==> src/rtl/stg_id_pkg.sv <==
// Shared definitions for the ID stage: opcodes, condition codes, register indices,
// field widths, decode class and the registered stage record.
package stg_id_pkg;

    localparam int PC_W    = 48;
    localparam int INSTR_W = 24;
    localparam int OPC_W   = 8;
    localparam int CC_W    = 4;
    localparam int GP_W    = 4;
    localparam int AR_W    = 2;
    localparam int SR_W    = 2;
    localparam int CR_W    = 4;

    localparam logic [OPC_W-1:0] OPC_NOP     = 8'h00;
    localparam logic [OPC_W-1:0] OPC_ADD     = 8'h10;
    localparam logic [OPC_W-1:0] OPC_SUB     = 8'h11;
    localparam logic [OPC_W-1:0] OPC_AND     = 8'h12;
    localparam logic [OPC_W-1:0] OPC_OR      = 8'h13;
    localparam logic [OPC_W-1:0] OPC_XOR     = 8'h14;
    localparam logic [OPC_W-1:0] OPC_CMP     = 8'h18;
    localparam logic [OPC_W-1:0] OPC_TST     = 8'h19;
    localparam logic [OPC_W-1:0] OPC_ADDI    = 8'h20;
    localparam logic [OPC_W-1:0] OPC_ADDIs   = 8'h21;
    localparam logic [OPC_W-1:0] OPC_MOVI    = 8'h22;
    localparam logic [OPC_W-1:0] OPC_MOVIs   = 8'h23;
    localparam logic [OPC_W-1:0] OPC_CMPI    = 8'h28;
    localparam logic [OPC_W-1:0] OPC_CMPIs   = 8'h29;
    localparam logic [OPC_W-1:0] OPC_LDso    = 8'h30;
    localparam logic [OPC_W-1:0] OPC_STso    = 8'h31;
    localparam logic [OPC_W-1:0] OPC_SRJCCso = 8'hF0;
    localparam logic [OPC_W-1:0] OPC_SR2CR   = 8'hF4;

    localparam logic [CC_W-1:0] CC_AL = 4'h0;
    localparam logic [CC_W-1:0] CC_EQ = 4'h1;
    localparam logic [CC_W-1:0] CC_NE = 4'h2;

    localparam logic [SR_W-1:0] SR_IDX_LR  = 2'd0;
    localparam logic [SR_W-1:0] SR_IDX_SSP = 2'd1;
    localparam logic [SR_W-1:0] SR_IDX_FL  = 2'd2;
    localparam logic [SR_W-1:0] SR_IDX_PC  = 2'd3;

    localparam logic [CR_W-1:0] CR_FLD_CUR = 4'h0;

    typedef enum logic [2:0] {
        CLS_NOP,
        CLS_ALU_RR,
        CLS_ALU_IMM,
        CLS_LDST,
        CLS_SRJCC,
        CLS_SR2CR
    } dec_cls_e;

    typedef struct packed {
        logic            sgn_en;
        logic            imm_en;
        logic [15:0]     imm16;
        logic [13:0]     imm14;
        logic [11:0]     imm12;
        logic [9:0]      imm10;
        logic [CC_W-1:0] cc;
        logic            has_src_gp;
        logic [GP_W-1:0] src_gp;
        logic [GP_W-1:0] tgt_gp;
        logic            tgt_gp_we;
        logic            has_src_ar;
        logic [AR_W-1:0] src_ar;
        logic            has_tgt_ar;
        logic [AR_W-1:0] tgt_ar;
        logic            has_src_sr;
        logic [SR_W-1:0] src_sr;
        logic [SR_W-1:0] tgt_sr;
        logic            tgt_sr_we;
    } id_dec_t;

    localparam int ID_DEC_W = $bits(id_dec_t);

    typedef struct packed {
        logic [PC_W-1:0]    pc;
        logic [INSTR_W-1:0] instr;
        logic [OPC_W-1:0]   root_opc;
        logic [OPC_W-1:0]   opc;
        id_dec_t            dec;
    } id_stage_t;

    function automatic dec_cls_e opc_class(input logic [OPC_W-1:0] opc);
        case (opc)
            OPC_ADD, OPC_SUB, OPC_AND, OPC_OR, OPC_XOR,
            OPC_CMP, OPC_TST:                         return CLS_ALU_RR;
            OPC_ADDI, OPC_ADDIs, OPC_MOVI, OPC_MOVIs,
            OPC_CMPI, OPC_CMPIs:                      return CLS_ALU_IMM;
            OPC_LDso, OPC_STso:                       return CLS_LDST;
            OPC_SRJCCso:                              return CLS_SRJCC;
            OPC_SR2CR:                                return CLS_SR2CR;
            default:                                  return CLS_NOP;
        endcase
    endfunction

    // Compare/test only set flags, so they never write a GP target.
    function automatic logic opc_no_gp_wb(input logic [OPC_W-1:0] opc);
        return (opc == OPC_CMP) || (opc == OPC_TST) ||
               (opc == OPC_CMPI) || (opc == OPC_CMPIs);
    endfunction

    function automatic logic opc_signed_imm(input logic [OPC_W-1:0] opc);
        return (opc == OPC_ADDIs) || (opc == OPC_MOVIs) || (opc == OPC_CMPIs);
    endfunction

    function automatic id_stage_t id_bubble(input logic [PC_W-1:0] pc);
        id_stage_t s;
        s          = '0;
        s.pc       = pc;
        s.instr    = {OPC_NOP, 16'h0000};
        s.root_opc = OPC_NOP;
        s.opc      = OPC_NOP;
        s.dec.cc   = CC_AL;
        return s;
    endfunction

endpackage

==> src/rtl/id_decode.sv <==
// Combinational instruction decode keyed on the root opcode; operand fields come
// from the low 16 instruction bits.
module id_decode
    import stg_id_pkg::*;
(
    input  logic [15:0]          instr_lo,
    input  logic [OPC_W-1:0]     root_opc,
    output logic [ID_DEC_W-1:0]  dec
);

    id_dec_t d;

    always_comb begin
        d       = '0;
        d.cc    = CC_AL;
        d.imm16 = instr_lo[15:0];
        d.imm14 = instr_lo[13:0];
        d.imm12 = instr_lo[11:0];
        d.imm10 = instr_lo[9:0];
        case (opc_class(root_opc))
            CLS_ALU_RR: begin
                d.tgt_gp     = instr_lo[15:12];
                d.src_gp     = instr_lo[11:8];
                d.has_src_gp = 1'b1;
                d.tgt_gp_we  = !opc_no_gp_wb(root_opc);
            end
            CLS_ALU_IMM: begin
                d.tgt_gp    = instr_lo[15:12];
                d.imm_en    = 1'b1;
                d.sgn_en    = opc_signed_imm(root_opc);
                d.tgt_gp_we = !opc_no_gp_wb(root_opc);
            end
            CLS_LDST: begin
                d.src_ar     = instr_lo[11:10];
                d.has_src_ar = 1'b1;
                d.imm_en     = 1'b1;
                d.sgn_en     = 1'b1;
                if (root_opc == OPC_LDso) begin
                    d.tgt_gp    = instr_lo[15:12];
                    d.tgt_gp_we = 1'b1;
                end else begin
                    d.src_gp     = instr_lo[15:12];
                    d.has_src_gp = 1'b1;
                end
            end
            CLS_SRJCC: begin
                // Branch target is applied downstream, so the SR write stays off.
                d.tgt_sr     = instr_lo[15:14];
                d.cc         = instr_lo[13:10];
                d.has_src_sr = 1'b1;
                d.src_sr     = SR_IDX_FL;
                d.imm_en     = 1'b1;
                d.sgn_en     = 1'b1;
            end
            CLS_SR2CR: begin
                d.tgt_ar     = instr_lo[15:14];
                d.has_tgt_ar = 1'b1;
                d.src_sr     = instr_lo[13:12];
                d.has_src_sr = 1'b1;
            end
            default: ;
        endcase
    end

    assign dec = d;

endmodule

==> src/rtl/stg_id.sv <==
// ID pipeline register: decodes the IF/ID instruction and registers it with
// priority reset > flush > stall > load.
module stg_id
    import stg_id_pkg::*;
(
    input  logic        iw_clk,
    input  logic        iw_rst,
    input  logic [47:0] iw_pc,
    input  logic [23:0] iw_instr,
    input  logic [7:0]  iw_root_opc,
    input  logic        iw_flush,
    input  logic        iw_stall,
    output logic [47:0] ow_pc,
    output logic [23:0] ow_instr,
    output logic [7:0]  ow_root_opc,
    output logic [7:0]  ow_opc,
    output logic        ow_sgn_en,
    output logic        ow_imm_en,
    output logic [15:0] ow_imm16_val,
    output logic [13:0] ow_imm14_val,
    output logic [11:0] ow_imm12_val,
    output logic [9:0]  ow_imm10_val,
    output logic [3:0]  ow_cc,
    output logic        ow_has_src_gp,
    output logic [3:0]  ow_src_gp,
    output logic [3:0]  ow_tgt_gp,
    output logic        ow_tgt_gp_we,
    output logic        ow_has_src_ar,
    output logic [1:0]  ow_src_ar,
    output logic        ow_has_tgt_ar,
    output logic [1:0]  ow_tgt_ar,
    output logic        ow_has_src_sr,
    output logic [1:0]  ow_src_sr,
    output logic [1:0]  ow_tgt_sr,
    output logic        ow_tgt_sr_we
);

    logic [ID_DEC_W-1:0] dec_w;
    id_stage_t           stage_d;
    id_stage_t           stage_q;

    id_decode u_id_decode (
        .instr_lo (iw_instr[15:0]),
        .root_opc (iw_root_opc),
        .dec      (dec_w)
    );

    always_comb begin
        stage_d = stage_q;
        if (iw_flush) begin
            stage_d = id_bubble(iw_pc);
        end else if (!iw_stall) begin
            stage_d.pc       = iw_pc;
            stage_d.instr    = iw_instr;
            stage_d.root_opc = iw_root_opc;
            stage_d.opc      = iw_instr[23:16];
            stage_d.dec      = id_dec_t'(dec_w);
        end
    end

    always_ff @(posedge iw_clk) begin
        if (!iw_rst) begin
            stage_q <= id_bubble('0);
        end else begin
            stage_q <= stage_d;
        end
    end

    assign ow_pc         = stage_q.pc;
    assign ow_instr      = stage_q.instr;
    assign ow_root_opc   = stage_q.root_opc;
    assign ow_opc        = stage_q.opc;
    assign ow_sgn_en     = stage_q.dec.sgn_en;
    assign ow_imm_en     = stage_q.dec.imm_en;
    assign ow_imm16_val  = stage_q.dec.imm16;
    assign ow_imm14_val  = stage_q.dec.imm14;
    assign ow_imm12_val  = stage_q.dec.imm12;
    assign ow_imm10_val  = stage_q.dec.imm10;
    assign ow_cc         = stage_q.dec.cc;
    assign ow_has_src_gp = stage_q.dec.has_src_gp;
    assign ow_src_gp     = stage_q.dec.src_gp;
    assign ow_tgt_gp     = stage_q.dec.tgt_gp;
    assign ow_tgt_gp_we  = stage_q.dec.tgt_gp_we;
    assign ow_has_src_ar = stage_q.dec.has_src_ar;
    assign ow_src_ar     = stage_q.dec.src_ar;
    assign ow_has_tgt_ar = stage_q.dec.has_tgt_ar;
    assign ow_tgt_ar     = stage_q.dec.tgt_ar;
    assign ow_has_src_sr = stage_q.dec.has_src_sr;
    assign ow_src_sr     = stage_q.dec.src_sr;
    assign ow_tgt_sr     = stage_q.dec.tgt_sr;
    assign ow_tgt_sr_we  = stage_q.dec.tgt_sr_we;

endmodule

==> config.mk <==
export PLATFORM = asap7
export DESIGN_NAME = stg_id
export DESIGN_NICKNAME = d
export VERILOG_FILES = /design/src/rtl/stg_id_pkg.sv /design/src/rtl/id_decode.sv /design/src/rtl/stg_id.sv
export SDC_FILE = /design/constraint.sdc
export NUM_CORES = 1
export LEC_CHECK = 0
export BUFFER_PORTS_ARGS = -buffer_cell BUFx2_ASAP7_75t_R
export CAP_MARGIN = 5
export CELL_PAD_IN_SITES_DETAIL_PLACEMENT = 1
export CELL_PAD_IN_SITES_GLOBAL_PLACEMENT = 1
export CORE_AREA = 1.2 1.2 11 20.9
export CORNER = TC
export DETAILED_ROUTE_END_ITERATION = 10
export DIE_AREA = 0 0 12.2 22.1
export HOLD_SLACK_MARGIN = 2.0
export PLACE_DENSITY_LB_ADDON = 0.1
export RECOVER_POWER = 100
export SLEW_MARGIN = 20
export SYNTH_ARGS = -nofsm -noshare
export SYNTH_HDL_FRONTEND = slang
export SYNTH_SLANG_ARGS = --single-unit
==> constraint.sdc <==
# times in ps, capacitances in fF
create_clock -name iw_clk -period 400 [get_ports iw_clk]
set_clock_uncertainty 5 [all_clocks]
set_input_delay 60 -clock iw_clk [delete_from_list [all_inputs] [get_ports iw_clk]]
set_output_delay 60 -clock iw_clk [all_outputs]
set_load 2 [all_outputs]
==> asap7_excerpts/config.mk <==
# From asap7/config.mk (excerpt)
# A value set with ?= is a default, which the design's own settings replace.
export DONT_USE_CELLS          = *x1p*_ASAP7* *xp*_ASAP7*
export DONT_USE_CELLS          += SDF* ICG*
export PLACE_DENSITY ?= 0.60
export MIN_ROUTING_LAYER       ?= M2
export MIN_CLK_ROUTING_LAYER   ?= M4
export MAX_ROUTING_LAYER       ?= M7
==> asap7_excerpts/tech.lef <==
# From asap7/lef/asap7_tech_1x_201209.lef (excerpt)
LAYER M2
  TYPE ROUTING ;
  DIRECTION HORIZONTAL ;
  WIDTH 0.018 ;
  PITCH 0.045 0.036 ;
END M2
LAYER M3
  TYPE ROUTING ;
  DIRECTION VERTICAL ;
  PITCH 0.036 ;
  WIDTH 0.018 ;
END M3
LAYER M4
  TYPE ROUTING ;
  DIRECTION HORIZONTAL ;
  PITCH 0.048 ;
  WIDTH 0.024 ;
END M4
LAYER M5
  TYPE ROUTING ;
  DIRECTION VERTICAL ;
  PITCH 0.048 ;
  WIDTH 0.024 ;
END M5
LAYER M6
  TYPE ROUTING ;
  DIRECTION HORIZONTAL ;
  PITCH 0.064 ;
  WIDTH 0.032 ;
END M6
LAYER M7
  TYPE ROUTING ;
  DIRECTION VERTICAL ;
  PITCH 0.064 ;
  WIDTH 0.032 ;
  TYPE ROUTING ;
  DIRECTION VERTICAL ;
END M7
# From asap7/lef/asap7sc7p5t_28_R_1x_220121a.lef (excerpt)
SITE asap7sc7p5t
  CLASS CORE ;
  SIZE 0.054 BY 0.270 ;
END asap7sc7p5t
==> asap7_excerpts/setRC.tcl <==
# From asap7/setRC.tcl (excerpt)
# kohm/um and fF/um, for estimates until the routed wires are extracted.
set_layer_rc -layer M2 -resistance 4.62311E-02 -capacitance 1.84542E-01
set_layer_rc -layer M3 -resistance 3.63251E-02 -capacitance 1.53955E-01
set_layer_rc -layer M4 -resistance 2.03083E-02 -capacitance 1.89434E-01
set_layer_rc -layer M5 -resistance 1.93005E-02 -capacitance 1.71593E-01
set_layer_rc -layer M6 -resistance 1.18619E-02 -capacitance 1.76146E-01
set_layer_rc -layer M7 -resistance 1.25311E-02 -capacitance 1.47030E-01
set_wire_rc -signal -resistance 3.23151E-02 -capacitance 1.73323E-01
set_wire_rc -clock -resistance 5.13971E-02 -capacitance 1.44549E-01
==> asap7_excerpts/cells.lib <==
/* Parts of the Liberty data used for synthesis and timing (excerpt, values as in the source).
   Cells: for some kinds of gate, the type with the most instances after synthesis (run 1). It also
   covers part of the worst setup path after synthesis (run 1). Delay tables are given for some arcs
   of that path. The other tables are samples, cut to their first index points. Units and nominal
   conditions, the same in each file, are given once. Everything else is left out. */
/* asap7/lib/NLDM/asap7sc7p5t_INVBUF_RVT_TT_nldm_220122.lib.gz */
library (asap7sc7p5t_INVBUF_RVT_TT_nldm_211120) {
  delay_model : table_lookup;
  capacitive_load_unit (1,ff);
  leakage_power_unit : "1pW";
  time_unit : "1ps";
  voltage_unit : "1V";
  input_threshold_pct_fall : 50;
  input_threshold_pct_rise : 50;
  nom_temperature : 25;
  nom_voltage : 0.7;
  output_threshold_pct_fall : 50;
  output_threshold_pct_rise : 50;
  slew_lower_threshold_pct_fall : 10;
  slew_lower_threshold_pct_rise : 10;
  slew_upper_threshold_pct_fall : 90;
  slew_upper_threshold_pct_rise : 90;
  operating_conditions (PVT_0P7V_25C) {
    process : 1;
    temperature : 25;
    voltage : 0.7;
  }
  cell (BUFx2_ASAP7_75t_R) {
    area : 0.0729;
    leakage_power () {
      value : 136.426;
    }
    pin (Y) {
      direction : output;
      function : "A";
      max_capacitance : 92.16;
    }
    pin (A) {
      direction : input;
      capacitance : 0.534279;
    }
  }
  cell (INVx1_ASAP7_75t_R) {
    area : 0.04374;
    leakage_power () {
      value : 51.1588;
    }
    pin (Y) {
      direction : output;
      function : "!A";
      max_capacitance : 46.08;
    }
    pin (A) {
      direction : input;
      capacitance : 0.619928;
    }
  }
}
/* asap7/lib/NLDM/asap7sc7p5t_OA_RVT_TT_nldm_211120.lib.gz */
library (asap7sc7p5t_OA_RVT_TT_nldm_211120) {
  lu_table_template (delay_template_7x7_x1) {
    variable_1 : input_net_transition;
    variable_2 : total_output_net_capacitance;
  }
  cell (OA211x2_ASAP7_75t_R) {
    area : 0.11664;
    pin (Y) {
      direction : output;
      function : "(A1 * B * C) + (A2 * B * C)";
      max_capacitance : 92.16;
      timing () {
        related_pin : "A1";
        timing_sense : positive_unate;
        timing_type : combinational;
        cell_rise (delay_template_7x7_x1) {
          index_1 ("5, 10, 20, 40, 80, 160, 320");
          index_2 ("1.44, 2.88, 5.76, 11.52, 23.04, 46.08, 92.16");
          values ( \
            "26.0492, 30.1948, 37.1163, 49.3414, 72.4842, 118.121, 209.116", \
            "27.4444, 31.5952, 38.5085, 50.7298, 73.8825, 119.529, 210.524", \
            "30.5091, 34.6449, 41.5378, 53.7815, 76.9395, 122.585, 213.587", \
            "36.2462, 40.3988, 47.3054, 59.5607, 82.7075, 128.369, 219.378", \
            "44.6327, 48.8613, 55.8159, 68.2865, 91.5128, 137.177, 228.186", \
            "55.7245, 60.074, 67.189, 79.3784, 102.921, 148.786, 239.724", \
            "69.3454, 74.2282, 81.7586, 94.1657, 117.352, 162.999, 254.447" \
          );
        }
      }
    }
    pin (A1) {
      direction : input;
      capacitance : 0.488092;
    }
    pin (A2) {
      direction : input;
      capacitance : 0.516908;
    }
    pin (B) {
      direction : input;
      capacitance : 0.393812;
    }
    pin (C) {
      direction : input;
      capacitance : 0.404454;
    }
  }
}
/* asap7/lib/NLDM/asap7sc7p5t_SEQ_RVT_TT_nldm_220123.lib */
library (asap7sc7p5t_SEQ_RVT_TT_nldm_220123) {
  power_lut_template (passive_power_template_7x1) {
    variable_1 : input_transition_time;
  }
  cell (DFFHQNx1_ASAP7_75t_R) {
    area : 0.2916;
    leakage_power () {
      value : 229.737;
    }
    pin (QN) {
      direction : output;
      function : "IQN";
      max_capacitance : 46.08;
    }
    pin (CLK) {
      direction : input;
      capacitance : 0.474736;
      internal_power () {
        when : "(!D * !QN)";
        fall_power (passive_power_template_7x1) {
          index_1 ("5, 10, 20");
          values ( \
            "0.573837, 0.570405, 0.564506" \
          );
        }
      }
    }
    pin (D) {
      direction : input;
      capacitance : 0.558822;
    }
    ff (IQN,IQNN) {
      clocked_on : "CLK";
      next_state : "!D";
    }
  }
}
/* asap7/lib/NLDM/asap7sc7p5t_SIMPLE_RVT_TT_nldm_211120.lib.gz */
library (asap7sc7p5t_SIMPLE_RVT_TT_nldm_211120) {
  lu_table_template (delay_template_7x7_x1) {
    variable_1 : input_net_transition;
    variable_2 : total_output_net_capacitance;
  }
  cell (AND2x2_ASAP7_75t_R) {
    area : 0.08748;
    leakage_power () {
      value : 149.786;
    }
    pin (Y) {
      direction : output;
      function : "(A * B)";
      max_capacitance : 92.16;
    }
    pin (A) {
      direction : input;
      capacitance : 0.483326;
    }
    pin (B) {
      direction : input;
      capacitance : 0.526322;
    }
  }
  cell (AND3x2_ASAP7_75t_R) {
    area : 0.10206;
    pin (Y) {
      direction : output;
      function : "(A * B * C)";
      max_capacitance : 92.16;
      timing () {
        related_pin : "C";
        timing_sense : positive_unate;
        timing_type : combinational;
        cell_rise (delay_template_7x7_x1) {
          index_1 ("5, 10, 20, 40, 80, 160, 320");
          index_2 ("1.44, 2.88, 5.76, 11.52, 23.04, 46.08, 92.16");
          values ( \
            "28.4728, 32.6831, 39.7317, 52.047, 75.2912, 121.055, 212.298", \
            "29.4697, 33.7003, 40.7189, 53.0477, 76.2964, 122.062, 213.306", \
            "31.2282, 35.4503, 42.4822, 54.8021, 78.0484, 123.815, 215.06", \
            "34.4081, 38.6783, 45.7225, 58.0722, 81.328, 127.091, 218.334", \
            "39.4322, 43.8043, 50.9881, 63.4838, 86.8815, 132.658, 223.892", \
            "46.8616, 51.4151, 58.7576, 71.4573, 94.9585, 140.929, 232.218", \
            "57.3163, 62.2785, 70.1061, 83.1263, 106.639, 152.69, 244.015" \
          );
        }
      }
    }
    pin (A) {
      direction : input;
      capacitance : 0.590458;
    }
    pin (B) {
      direction : input;
      capacitance : 0.550805;
    }
    pin (C) {
      direction : input;
      capacitance : 0.584114;
    }
  }
  cell (OR2x2_ASAP7_75t_R) {
    area : 0.08748;
    pin (Y) {
      direction : output;
      function : "(A) + (B)";
      max_capacitance : 92.16;
      timing () {
        related_pin : "A";
        timing_sense : positive_unate;
        timing_type : combinational;
        cell_rise (delay_template_7x7_x1) {
          index_1 ("5, 10, 20, 40, 80, 160, 320");
          index_2 ("1.44, 2.88, 5.76, 11.52, 23.04, 46.08, 92.16");
          values ( \
            "18.6901, 22.0981, 28.1946, 39.828, 62.7458, 108.406, 199.599", \
            "20.4722, 23.8963, 29.9956, 41.6585, 64.5177, 110.19, 201.386", \
            "23.8738, 27.2537, 33.3505, 44.9818, 67.9109, 113.58, 204.769", \
            "29.8404, 33.2585, 39.3659, 51.0192, 73.9424, 119.623, 210.833", \
            "38.0545, 41.5903, 47.7519, 59.4375, 82.4002, 128.119, 219.318", \
            "49.3226, 53.1537, 59.5114, 71.1667, 94.0914, 140.148, 231.045", \
            "64.564, 68.8534, 75.5982, 87.3846, 110.06, 155.715, 246.854" \
          );
        }
      }
    }
    pin (A) {
      direction : input;
      capacitance : 0.506717;
    }
    pin (B) {
      direction : input;
      capacitance : 0.520764;
    }
  }
}
# Yosys cells after proc, flatten, opt, wreduce, memory -nomap -nowiden
# Index checks and enable logic that the tools add are counted.
# word_totals
reg_bits	167
input_bits	84
output_inout_bits	168
word_cells	71
# classes
n_eq_ne	23
muxes	13
bitwise	1
reduce_logical	12
# ops
op	n
two-way mux 168 bit	2
equality test 8 x 6 -> 1 bit, second input constant	8
equality test 8 x 5 -> 1 bit, second input constant	7
one-hot mux 5 bit (2 select lines)	2
equality test 8 bit, second input constant	2
one-hot mux 3 bit (5 select lines)	1
two-way mux 5 bit	2
OR reduction 2 bit	4
OR reduction 7 bit	1
equality test 3 x 2 -> 1 bit, second input constant	2
equality test 3 bit, second input constant	2
two-way mux 3 bit	2
one-hot mux 3 bit (2 select lines)	1
OR reduction 6 bit	1
logical OR 1 bit	5
two-way mux 4 bit	1
one-hot mux 2 bit (2 select lines)	1
equality test 3 x 1 -> 1 bit, second input constant	1
two-way mux 2 bit	1
inequality test 2 bit, second input constant	1
zero test 1 bit	1
NOT 1 bit	1

# Longest topological paths before layout
# Gate-level depths: netlist (run 1).
# depth
ltp_word	8
depth_mapped	6
depth_no_buf	4

# Modules after synthesis
# From an unflattened synthesis (run 1), not the netlist that was laid out.
# hier_totals
hier_cells	861
hier_area_um2	106.347
# by_module_without_submodules
module	instances	cells_each	area_each_um2	seq_area_each_um2
stg_id	1	761	97.176	46.656
id_decode	1	100	9.171	0.000

# Least setup slack after synthesis (run 1)
# OpenSTA, ideal clock, no wires.
# synth_timing
path_kind	input -> register
startpoint	input iw_root_opc[4]
endpoint	register stage_q, in the netlist ow_sgn_en
setup_time_ps	20.1
arrival_time_ps	195.4
required_time_ps	374.9
setup_slack_ps	179.5
cell_stages	5
path_buffers	1
cell_sequence	BUFx6f -> AND4x1 -> AND3x2 -> OR2x2 -> OA211x2
# synth_between
elab_chain_cells	6
elab_cells_between_ends	28
cone_classes	eq/ne (20); mux (2); reduce/logical (6)
# synth_lines
element	line	rtl
start, declared	stg_id.sv:10	input logic [7:0] iw_root_opc,
equality test 8 x 5 -> 1 bit, or another cell as far along	stg_id_pkg.sv:86	case (opc)
OR reduction 7 bit, or another cell as far along	stg_id_pkg.sv:86	
one-hot mux 3 bit (5 select lines)	stg_id_pkg.sv:86	
equality test 3 x 2 -> 1 bit or equality test 3 bit (tied branches)	id_decode.sv:20	case (opc_class(root_opc))
OR reduction 2 bit (no line)	--	
one-hot mux 2 bit (2 select lines) *	id_decode.sv:20	
end signal, assigned	stg_id.sv:63	stage_q <= id_bubble('0);
end signal, assigned	stg_id.sv:65	stage_q <= stage_d;
end, declared	stg_id.sv:40	id_stage_t stage_q;
# Mark *: on every way between the ends. The rest lies on a longest branch, timed or not.
# A chain may end at the register's enable or synchronous reset.

# Final worst setup path (run 1)
# layout_timing
startpoint	input iw_flush
endpoint	register stage_q, in the netlist ow_pc[8]
# layout_between
elab_chain_cells	1
elab_cells_between_ends	2
cone_classes	eq/ne (1); mux (1)
# layout_lines
element	line	rtl
start, declared	stg_id.sv:11	input logic iw_flush,
inequality test 2 bit (no line) or two-way mux 168 bit (tied branches)	--	
# Parallel ways exist; a longest one is shown, timed or not.

# Cells and area after synthesis (run 1), for the excerpt's cell types
# synth_cell_usage
cell	n	area_um2
INVx1	113	4.943
DFFHQNx1	107	31.201
BUFx2	94	6.853
AND2x2	81	7.086
OA211x2	31	3.616
OR2x2	28	2.449
AND3x2	1	0.102
other types (23)	169	16.446
all cells	624	72.696

# Slew, load and delay along the worst setup path after synthesis (run 1)
# OpenSTA, ideal clock, no wires.
# synth_launch
path_kind	input -> register
port_arrival_ps	60.0
# synth_arcs
cell	arc	edges	in_slew_ps	fanout	output_load_fF	arc_delay_ps
BUFx6f	A->Y	rise->rise	0.0	9	5.84	15.4
AND4x1	A->Y	rise->rise	12.9	3	1.69	33.7
AND3x2	C->Y	rise->rise	23.0	9	4.01	38.7
OR2x2	A->Y	rise->rise	26.0	1	0.48	23.4
OA211x2	A1->Y	rise->rise	7.5	1	0.56	24.2
# synth_capture
arrival_time_ps	195.4
required_time_ps	374.9
setup_slack_ps	179.5

==> results_dict.tcl, run 1 <==
set metrics [dict create \
    num_antenna_cells 0 \
    maxSlewViolCount 0 \
    synthCells 624 \
    synth_area_um2 72.7 \
    grt_max_degree 79 \
    wire_per_inst_um 2.01 \
    cts-buffers-inserted 9 \
    clockBufferDepth 2 \
    final_util_pct 47.4 \
    yosysWarnings 1 \
    startpoint_type "input port" \
    power.density_nw_per_um2 7020 \
    synth-seq-cells 107 \
    cts_tree "built" \
    cap_violations 0 \
    dr_wl_m3_um 811 \
    crit_path_max_fanout 48 \
    yosysSeqAreaShare_pct 42.9 \
    syn-num-nets 708 \
    vdd_drop_max_mv 2.20 \
    maxSlewHeadroom_pct 39.5 \
    tns_ps 0 \
    hp-class "in2reg" \
    antenna_left 0 \
    grt_remaining_overflow 0 \
    io-pin-count 252 \
    cts_resized 0 \
    vias_per_cell 5.89 \
    drt_iter0_drc 110 \
    dieHeight_um 22.1 \
    core_um2 189 \
    dpl.hpwl_um 1420 \
    final_common_cell "BUFx2" \
    dr.pass1.iters 4 \
    yosysUniqueCellTypes 30 \
    outcome "finished clean" \
    min_from "iw_pc[14]" \
    p_leak_nw 84.0 \
    routedLengthm2_um 724 \
    min_period_ps 277 \
    critPathKind "in2reg" \
    rsz0062_at_grt "false" \
    power.total_w 0.000629 \
    clk_pin_slew_worst_paths_ps 30 \
    whs_ps 20.4 \
    grt_pass1_wl_um 2870 \
    cts_setup_buffers 0 \
    mostFrequentLayoutCells "252 x BUFx2, 114 x INVx1, 107 x DFFHQNx1, 82 x AND2x2, 58 x AO21x1" \
    fin_crit_sh_pct 69.2 \
    r2r_start "ow_pc[10]" \
    rows 72 \
    end_kind "flip-flop" \
    tightest_slew_ps 194 \
    final_nets 873 \
    clock.fmax_mhz 3610 \
    die_area_um2 270 \
    io_buffers 250 \
    ctsHtreeMaxLevel 3 \
    vias 5520 \
    drc 0 \
    totalWireLength_um 1880 \
    clock-sinks 107 \
    layout-drive-gt1-share_pct 53.7 \
    grt_pass1_vias 5454 \
    hold_buffers 0 \
    gp_congestion 0.560 \
    insertion_delay_ps 67 \
    start_util_pct 38.5 \
    cp.required_ps 449 \
    syn2layout_area_growth_pct 23.3 \
    syn_area_per_cell_um2 0.116 \
    cts_root_buf "BUFx4" \
    grt_use_total_pct 8.39 \
    fin_area_um2 89.6 \
    setup_violations 0 \
    hold_viol 0 \
    wl_m4_um 209 \
    chipWidth_um 12.2 \
    worstPathArrival_ps 325 \
    place_area_um2 87.9 \
    crit_start "iw_flush" \
]
[state kept, by name, summed over array words and instances (netlist names), 4 cells and up]
name and count:
ow_cc 4, ow_instr 24, ow_src_gp 4, ow_pc 48
ow_tgt_gp 4, ow_root_opc 8
[where the power goes]
group	leakage (nW)	internal, W	switching (W)
sequential	23.9	0.000328	0.00000374
clock	2.27	0.0000815	0.0000988
combinational	57.8	0.0000583	0.0000592
[cell usage after synthesis, drive strengths merged]
cell type,n,area share (%)
INV,114,6.9
DFFHQN,107,43
BUF,101,11
AND2,83,10
AO21,58,7.0
AND3,56,6.8
OA211,31,5.0
OR2,29,3.5
AO22,11,2.0
AO32,8,1.3
OA21,7,0.98
AND4,5,0.76
NAND2,4,0.48
AO221,2,0.40
NOR2,2,0.32
AND5,1,0.16
AOI21,1,0.16
NOR3,1,0.22
OR4,1,0.14
TIELO,1,0.060
XOR2,1,0.22
[routing by layer]
| layer | up-vias | GRT usage (%) |
|---|---|---|
| M6 | 0 | 0 |
| M4 | 123 | 4.66 |
| M5 | 2 | 4.06 |
| M2 | 2813 | 17.6 |
| M7 | - | 0 |
| M3 | 343 | 15.2 |
| M1 | 2239 | - |
[worst max-delay path, cell delays in order]
cell     delay (ps)
BUFx2            14
INVx1            55
NAND2x1          27
BUFx2            83
AO21x1           39
AND2x2           20
[final timing paths]
| check | endpoint | slack [ps] | cells after the start |
|---|---|---|---|
| max | ow_pc[8] | 123 | 6 |
| max reg2reg | ow_pc[10] | 254 | 4 |
| min | ow_pc[14] | 20 | 3 |
| min reg2reg | ow_tgt_gp[2] | 63 | 2 |
[area by class of cell]
cell class | instances | area (um^2)
clock buffer | 15 | 1.79
inverter | 114 | 4.99
sequential | 107 | 31.2
tap | 144 | 4.20
multi-input combinational | 301 | 28.7
tie | 1 | 0.0437
timing repair buffer | 255 | 18.7
fill | 1394 | 99.3
[logic make-up (layout without fill, tap and decap cells)]
| family | after synthesis | count (layout) | share of synthesized area, % |
|---|---|---|---|
| buf+inv | 215 | 384 | 17.5 |
| simple gates | 182 | 182 | 22.5 |
| compound gates | 118 | 118 | 16.8 |
| flops | 107 | 107 | 42.9 |
| other cells | 1 | 1 | 0.0602 |
| xor+xnor | 1 | 1 | 0.221 |
[stage by stage]
stage               std cells  setup slack [ps]
floorplan                 624               179
global placement          922              85.7
detailed placement        922              81.3
CTS                       937               155
global route              937               113
finish                    937               123
Note: power is estimated with default switching activity, not from simulation.
==> run 2, diff against run 1 <==
- CORE_AREA: 1.2 1.2 11 20.9 -> 1.2 1.2 12 22.9
- DIE_AREA: 0 0 12.2 22.1 -> 0 0 13.2 24.1
- clock period: 400 -> 250 ps (I/O delays scaled with it)
==> run 2 against run 1 <==
Largest power group unchanged. Non-clock buffer count increased by 9. Hold slack got worse by 8.4 ps. Clock power increased by 97%. Critical path depth decreased by 4. Register-to-register slack got worse by 150 ps. Via count increased by 2.0%.
==> results_dict.tcl, run 2 (same netlist as run 1, synthesis figures left out) <==
set metrics [dict create \
    fin_crit_sh_pct 81.1 \
    cts_root_buf "BUFx8" \
    cts_tree "built" \
    insertion_delay_ps 55 \
    seqPwrFrac_pct 49.3 \
    grt.busiest_layer "M2" \
    grtUsagem2_pct 15.2 \
    clockBufferDepth 2 \
    core_um2 229 \
    grt_util_m3_pct 15.1 \
    dpl.hpwl_um 1640 \
    cp_slowest_stage_delay_ps 50 \
    reg2reg_depth 4 \
    mostFrequentLayoutCells "256 x BUFx2, 113 x INVx1, 107 x DFFHQNx1, 81 x AND2x2, 58 x AO21x1" \
    hold_viol 0 \
    layout-drive-gt1-share_pct 54.3 \
    p_int_w 0.000800 \
    min_from "iw_pc[16]" \
    nFillCells 1537 \
    cp.depth 2 \
    largest_reg_flops 48 \
    p_leak_nw 86.2 \
    hold_path_end "ow_pc[16]" \
    die_area_um2 318 \
    crit_buf_inv 2 \
    crit_path_max_fanout 6 \
    rsz0062_at_grt "false" \
    cts-buffers-inserted 9 \
    end_kind "primary output" \
    clk_pin_slew_worst_paths_ps 20 \
    drc 0 \
    grt_use_total_pct 7.78 \
    grt_max_degree 49 \
    power.density_nw_per_um2 11800 \
    final_common_cell "BUFx2" \
    rows 79 \
    timing.rr.end "ow_pc[35]" \
    worstPathArrival_ps 160 \
    drt_iter0_drc 92 \
    maxSlewHeadroom_pct 52.6 \
    cts_resized 0 \
    regArea_um2 31.2 \
    cp.required_ps 208 \
    antenna_left 0 \
    start_util_pct 31.7 \
    startpoint_type "flip-flop" \
    wire_per_inst_um 2.16 \
    multi_input_area_um2 28.7 \
    placedCellCount 945 \
    final_util_pct 39.9 \
    path_cells "INVx1 > BUFx2" \
    outcome "finished clean" \
    hp-class "in2reg" \
    pwr-share-clk_pct 32.9 \
    dieHeight_um 24.1 \
    clock.fmax_mhz 4930 \
    final_nets 882 \
    io-pin-count 252 \
    tightest_slew_ps 152 \
    cpLargestDelayFamily "buffers and inverters" \
    slowest_stage "DFFHQNx1" \
    setup_violations 0 \
    r2r_start "ow_pc[35]" \
    totalWireLength_um 2070 \
    rrSetupSlack_ps 106 \
    use_m4_pct 3.84 \
    chipWidth_um 13.2 \
    dr.pass1.iters 3 \
    cap_violations 0 \
    vias 5632 \
    maxSlewViolCount 0 \
    syn2layout_area_growth_pct 25.9 \
    clock-sinks 107 \
    power.share.combinational_pct 17.8 \
    num_antenna_cells 0 \
    min_period_ps 203 \
    gp_congestion 0.531 \
    power.switching_w 0.000279 \
    min_path_cells 3 \
    hold_buffers 0 \
    swShare_pct 25.8 \
    io_buffers 250 \
    grt_remaining_overflow 0 \
    vias_per_cell 5.86 \
    tns_ps 0 \
    grt_pass1_vias 5558 \
    cts_setup_buffers 0 \
    vdd_drop_max_mv 4.09 \
    final_cells 961 \
    critPathKind "reg2out" \
    grt_pass1_wl_um 3140 \
    ctsHtreeMaxLevel 3 \
]
## run 2: power groups by stage
stage | logic, W | registers [W] | clock network, W
floorplan | 0.000136 | 0.000551 | 0
global placement | 0.000195 | 0.000551 | 0
detailed placement | 0.000196 | 0.000551 | 0
CTS | 0.000197 | 0.000532 | 0.000363
global route | 0.000204 | 0.000532 | 0.000378
finish | 0.000192 | 0.000532 | 0.000354
## run 2: cell type report
type	instances	area share, %
repair buffers	264	21.3
tie cells	1	0.0478
flip-flops and latches	107	34.1
multi-input cells	301	31.4
inverters	114	5.46
well taps	158	5.03
clock inverters	2	0.191
clock buffers	14	2.50
## run 2: worst register-to-register path, stage delays in order (launching register included)
cell and delay, ps:
DFFHQNx1 50, INVx1 15, AND3x1 26, AO21x1 18, AND2x2 20
## run 2: worst max path at each step
stage / end / start / slack, ps
after detailed placement: ow_sgn_en / iw_root_opc[4] / 20
final: ow_imm14_val[8] / ow_instr[8] / 47
after global placement: ow_sgn_en / iw_root_opc[4] / 22
after CTS: ow_imm14_val[8] / ow_instr[8] / 42
after floorplan: ow_sgn_en / iw_root_opc[4] / 52
after global routing: ow_imm14_val[4] / ow_instr[4] / 34
## run 2: through the flow
step           cell area, um^2  worst slack, ps  power (W)  hold slack [ps]
6_report                  91.5             47.3    0.00108             12.0
5_1_grt                   91.5             34.3    0.00111             8.09
4_1_cts                   91.7             41.8    0.00109             8.88
3_5_place_dp              89.2             19.9   0.000747             64.1
3_3_place_gp              89.2             22.3   0.000746             63.4
2_1_floorplan             72.7             52.0   0.000687             55.9
## run 2: layer usage
metal / routed length (um) / share of wire (%) / vias to the layer above
M5: 155 / 7.5 / 0
M1: - / - / 2258
M3: 947 / 46 / 363
M7: 0 / 0 / -
M2: 778 / 38 / 2889
M4: 193 / 9.3 / 122
M6: 0 / 0 / 0
==> run 3, diff against run 2 <==
- ABC_AREA: not set -> 1
- CORE_AREA: 1.2 1.2 12 22.9 -> 1.2 1.2 11.8 22.4
- DIE_AREA: 0 0 13.2 24.1 -> 0 0 13 23.6
- clock period: 250 -> 170 ps (I/O delays scaled with it)
==> run 3 against run 2 <==
The run now ends with negative setup slack unresolved. Via count rose by 14%. Critical path depth did not move. Synthesized cell count fell by 3.7%. Cell count rose by 17%. Clock power rose by 23%. Non-clock buffer count rose by 191. Count of clock-buffer cells in the layout fell by 1. Global-route usage rose by 1.1 points. Power rose by 51%. Flip-flop and latch count did not move. Critical path type unchanged. Critical endpoint is now ow_imm10_val[5].
==> results_dict.tcl, run 3 <==
set metrics [dict create \
    clk_pin_slew_worst_paths_ps 30 \
    reg2reg_depth 5 \
    yosys-top-cells-area "DFFHQNx1 43%, BUFx2 9.2%, AO21x1 8.1%" \
    cts-buffers-inserted 9 \
    yosysWarnings 1 \
    clock.fmax_mhz 4870 \
    grt_pass1_wl_um 3480 \
    yosysUniqueCellTypes 26 \
    synth_top_area_share_pct 43.4 \
    grt_util_m3_pct 18.2 \
    place_ws_ps -43.8 \
    clockBufferDepth 2 \
    cts_root_buf "BUFx4" \
    syn-num-nets 685 \
    dr.pass1.iters 4 \
    critPathKind "reg2out" \
    startpoint_type "flip-flop" \
    layout-drive-gt1-share_pct 64.3 \
    min_path_cells 5 \
    syn2layout_area_growth_pct 54.9 \
    num_antenna_cells 0 \
    grt_use_total_pct 8.88 \
    min_period_ps 205 \
    cp_slowest_stage_delay_ps 59 \
    synth-seq-cells 107 \
    path_cells "INVx2 > BUFx3" \
    vias 6402 \
    final_common_cell "BUFx3" \
    end_kind "primary output" \
    die_area_um2 307 \
    cts_tree "built" \
    final_cells 1126 \
    setup_violations 197 \
    cpLargestDelayFamily "flip-flops" \
    placedCellCount 950 \
    io_buffers 250 \
    rrSetupSlack_ps 7 \
    drt_iter0_drc 71 \
    core_um2 219 \
    ctsHtreeMaxLevel 3 \
    vias_per_cell 5.69 \
    worstPathArrival_ps 175 \
    rows 77 \
    cap_violations 0 \
    yosysSeqAreaShare_pct 43.4 \
    crit_path_max_fanout 6 \
    outcome "finished with violations" \
    maxSlewViolCount 0 \
    insertion_delay_ps 69 \
    mostFrequentLayoutCells "206 x BUFx3, 192 x BUFx2, 107 x DFFHQNx1, 91 x INVx1, 67 x AO21x1" \
    grt_pass1_vias 6454 \
    maxSlewHeadroom_pct 69.0 \
    rsz0062_at_grt "true" \
    timing.rr.end "ow_tgt_sr[1]" \
    crit_start "ow_instr[5]" \
    totalWireLength_um 2340 \
    wire_per_inst_um 2.08 \
    gp_congestion 0.563 \
    synth_top_flop_cell "DFFHQNx1" \
    grt_remaining_overflow 0 \
    worst_slack_ps -35.4 \
    yosysMostFrequentCell "INVx1" \
    power.density_nw_per_um2 14600 \
    largest_reg_flops 48 \
    yosys.area.top_type "DFFHQNx1" \
    r2r_start "ow_tgt_sr[1]" \
    synth_area_um2 71.9 \
    dieHeight_um 23.6 \
    min_from "iw_root_opc[0]" \
    fin_crit_sh_pct 121 \
    async_reset_ff_share_pct 0 \
    tightest_slew_ps 99.2 \
    syn_area_per_cell_um2 0.120 \
    antenna_left 0 \
    hold_viol 0 \
    hp-class "in2reg" \
    dpl.hpwl_um 1670 \
    grt.busiest_layer "M3" \
    crit_buf_inv 2 \
    drc 0 \
    p_leak_nw 121 \
    hold_path_end "ow_imm_en" \
    grt_max_degree 49 \
    clock-sinks 107 \
    chipWidth_um 13 \
    cp.required_ps 140 \
    start_util_pct 32.9 \
    io-pin-count 252 \
    use_m4_pct 5.08 \
    synthCells 601 \
    vdd_drop_max_mv 6.52 \
    final_nets 1052 \
    synth_common_cells "119 x INVx1, 107 x DFFHQNx1, 91 x BUFx2, 67 x AO21x1" \
    slowest_stage "DFFHQNx1" \
    grtUsagem2_pct 17.2 \
    violations "negative setup slack" \
]
[run 3: changes by cell type in the layout (fill, tap and decap cells not counted), sizes merged, moves of 6 or more]
cell | previous run | this run
OR2 | 29 | 4
AND2 | 83 | 15
BUF | 278 | 468
OA21 | 7 | 50
AO22 | 11 | 0
INV | 116 | 122
NAND2 | 4 | 25
OAI21 | 0 | 6
AOI21 | 1 | 21
NOR2 | 2 | 20
AO32 | 8 | 0
AND3 | 56 | 7
OA211 | 31 | 50
AO21 | 58 | 67
[run 3: cell families after synthesis]
| family | count (synthesis) | synth area share (%) |
|---|---|---|
| other cells | 1 | 0.0608 |
| flops | 107 | 43.4 |
| simple gates | 75 | 10.0 |
| compound gates | 199 | 28.8 |
| buf+inv | 219 | 17.8 |
[run 3: area by class of cell]
type / instances / area (um^2)
Tap cell: 154 / 4.49
Sequential cell: 107 / 31.2
Clock inverter: 2 / 0.175
Fill cell: 1618 / 107
Inverter: 120 / 5.67
Tie cell: 1 / 0.0437
Timing Repair Buffer: 455 / 40.3
Multi-Input combinational cell: 274 / 27.9
Clock buffer: 13 / 1.65
[run 3: per-stage QoR]
| stage | setup TNS [ps] | util, % | total power, W | hold slack [ps] | instance area (um^2) |
|---|---|---|---|---|---|
| 2_1_floorplan | -167 | - | 0.00103 | 32.8 | 72.6 |
| 3_3_place_gp | -3660 | 42.0 | 0.00113 | 49.6 | 92.0 |
| 3_5_place_dp | -3887 | 42.0 | 0.00114 | 50.3 | 92.0 |
| 4_1_cts | -4576 | 49.2 | 0.00163 | 2.03 | 108 |
| 5_1_grt | -6263 | 50.9 | 0.00169 | 2.34 | 111 |
| 6_report | -4283 | 50.9 | 0.00163 | 6.03 | 111 |
[run 3: worst register-to-register path, stage delays in order, from the launching register on]
cell and delay, ps:
DFFHQNx1 55, INVx1 17, BUFx3 20, BUFx3 15, AO21x1 18, AND3x1 25
[run 3: repair_timing]
item / CTS / global route
hold buffers: 93 / 4
gates resized for setup: 208 / 33
setup buffers: 36 / 28
hold endpoints to repair: 84 / 4
setup endpoints to repair: 167 / 167
[run 3: worst max path at each step]
| stage | slack [ps] | cells past startpoint | endpoint |
|---|---|---|---|
| floorplan | -13 | 7 | ow_tgt_gp[0] |
| global placement | -41 | 6 | ow_pc[3] |
| detailed placement | -44 | 6 | ow_pc[4] |
| CTS | -36 | 2 | ow_imm16_val[9] |
| global route | -48 | 2 | ow_imm10_val[5] |
| finish | -35 | 2 | ow_imm10_val[5] |
[run 3: power by group]
part	switching, W	internal, W	leakage (nW)
Clock	0.000250	0.000187	2.34
Combinational	0.000181	0.000227	95.0
Sequential	0.0000120	0.000775	24.0
Total	0.000443	0.00119	121
[run 3: metal layers]
metal | share of wire, % | wire length [um] | vias up
M1 | - | - | 2585
M2 | 35 | 819 | 3357
M3 | 49 | 1160 | 376
M4 | 12 | 277 | 84
M5 | 3.7 | 86 | 0
M6 | 0 | 0 | 0
M7 | 0 | 0 | -
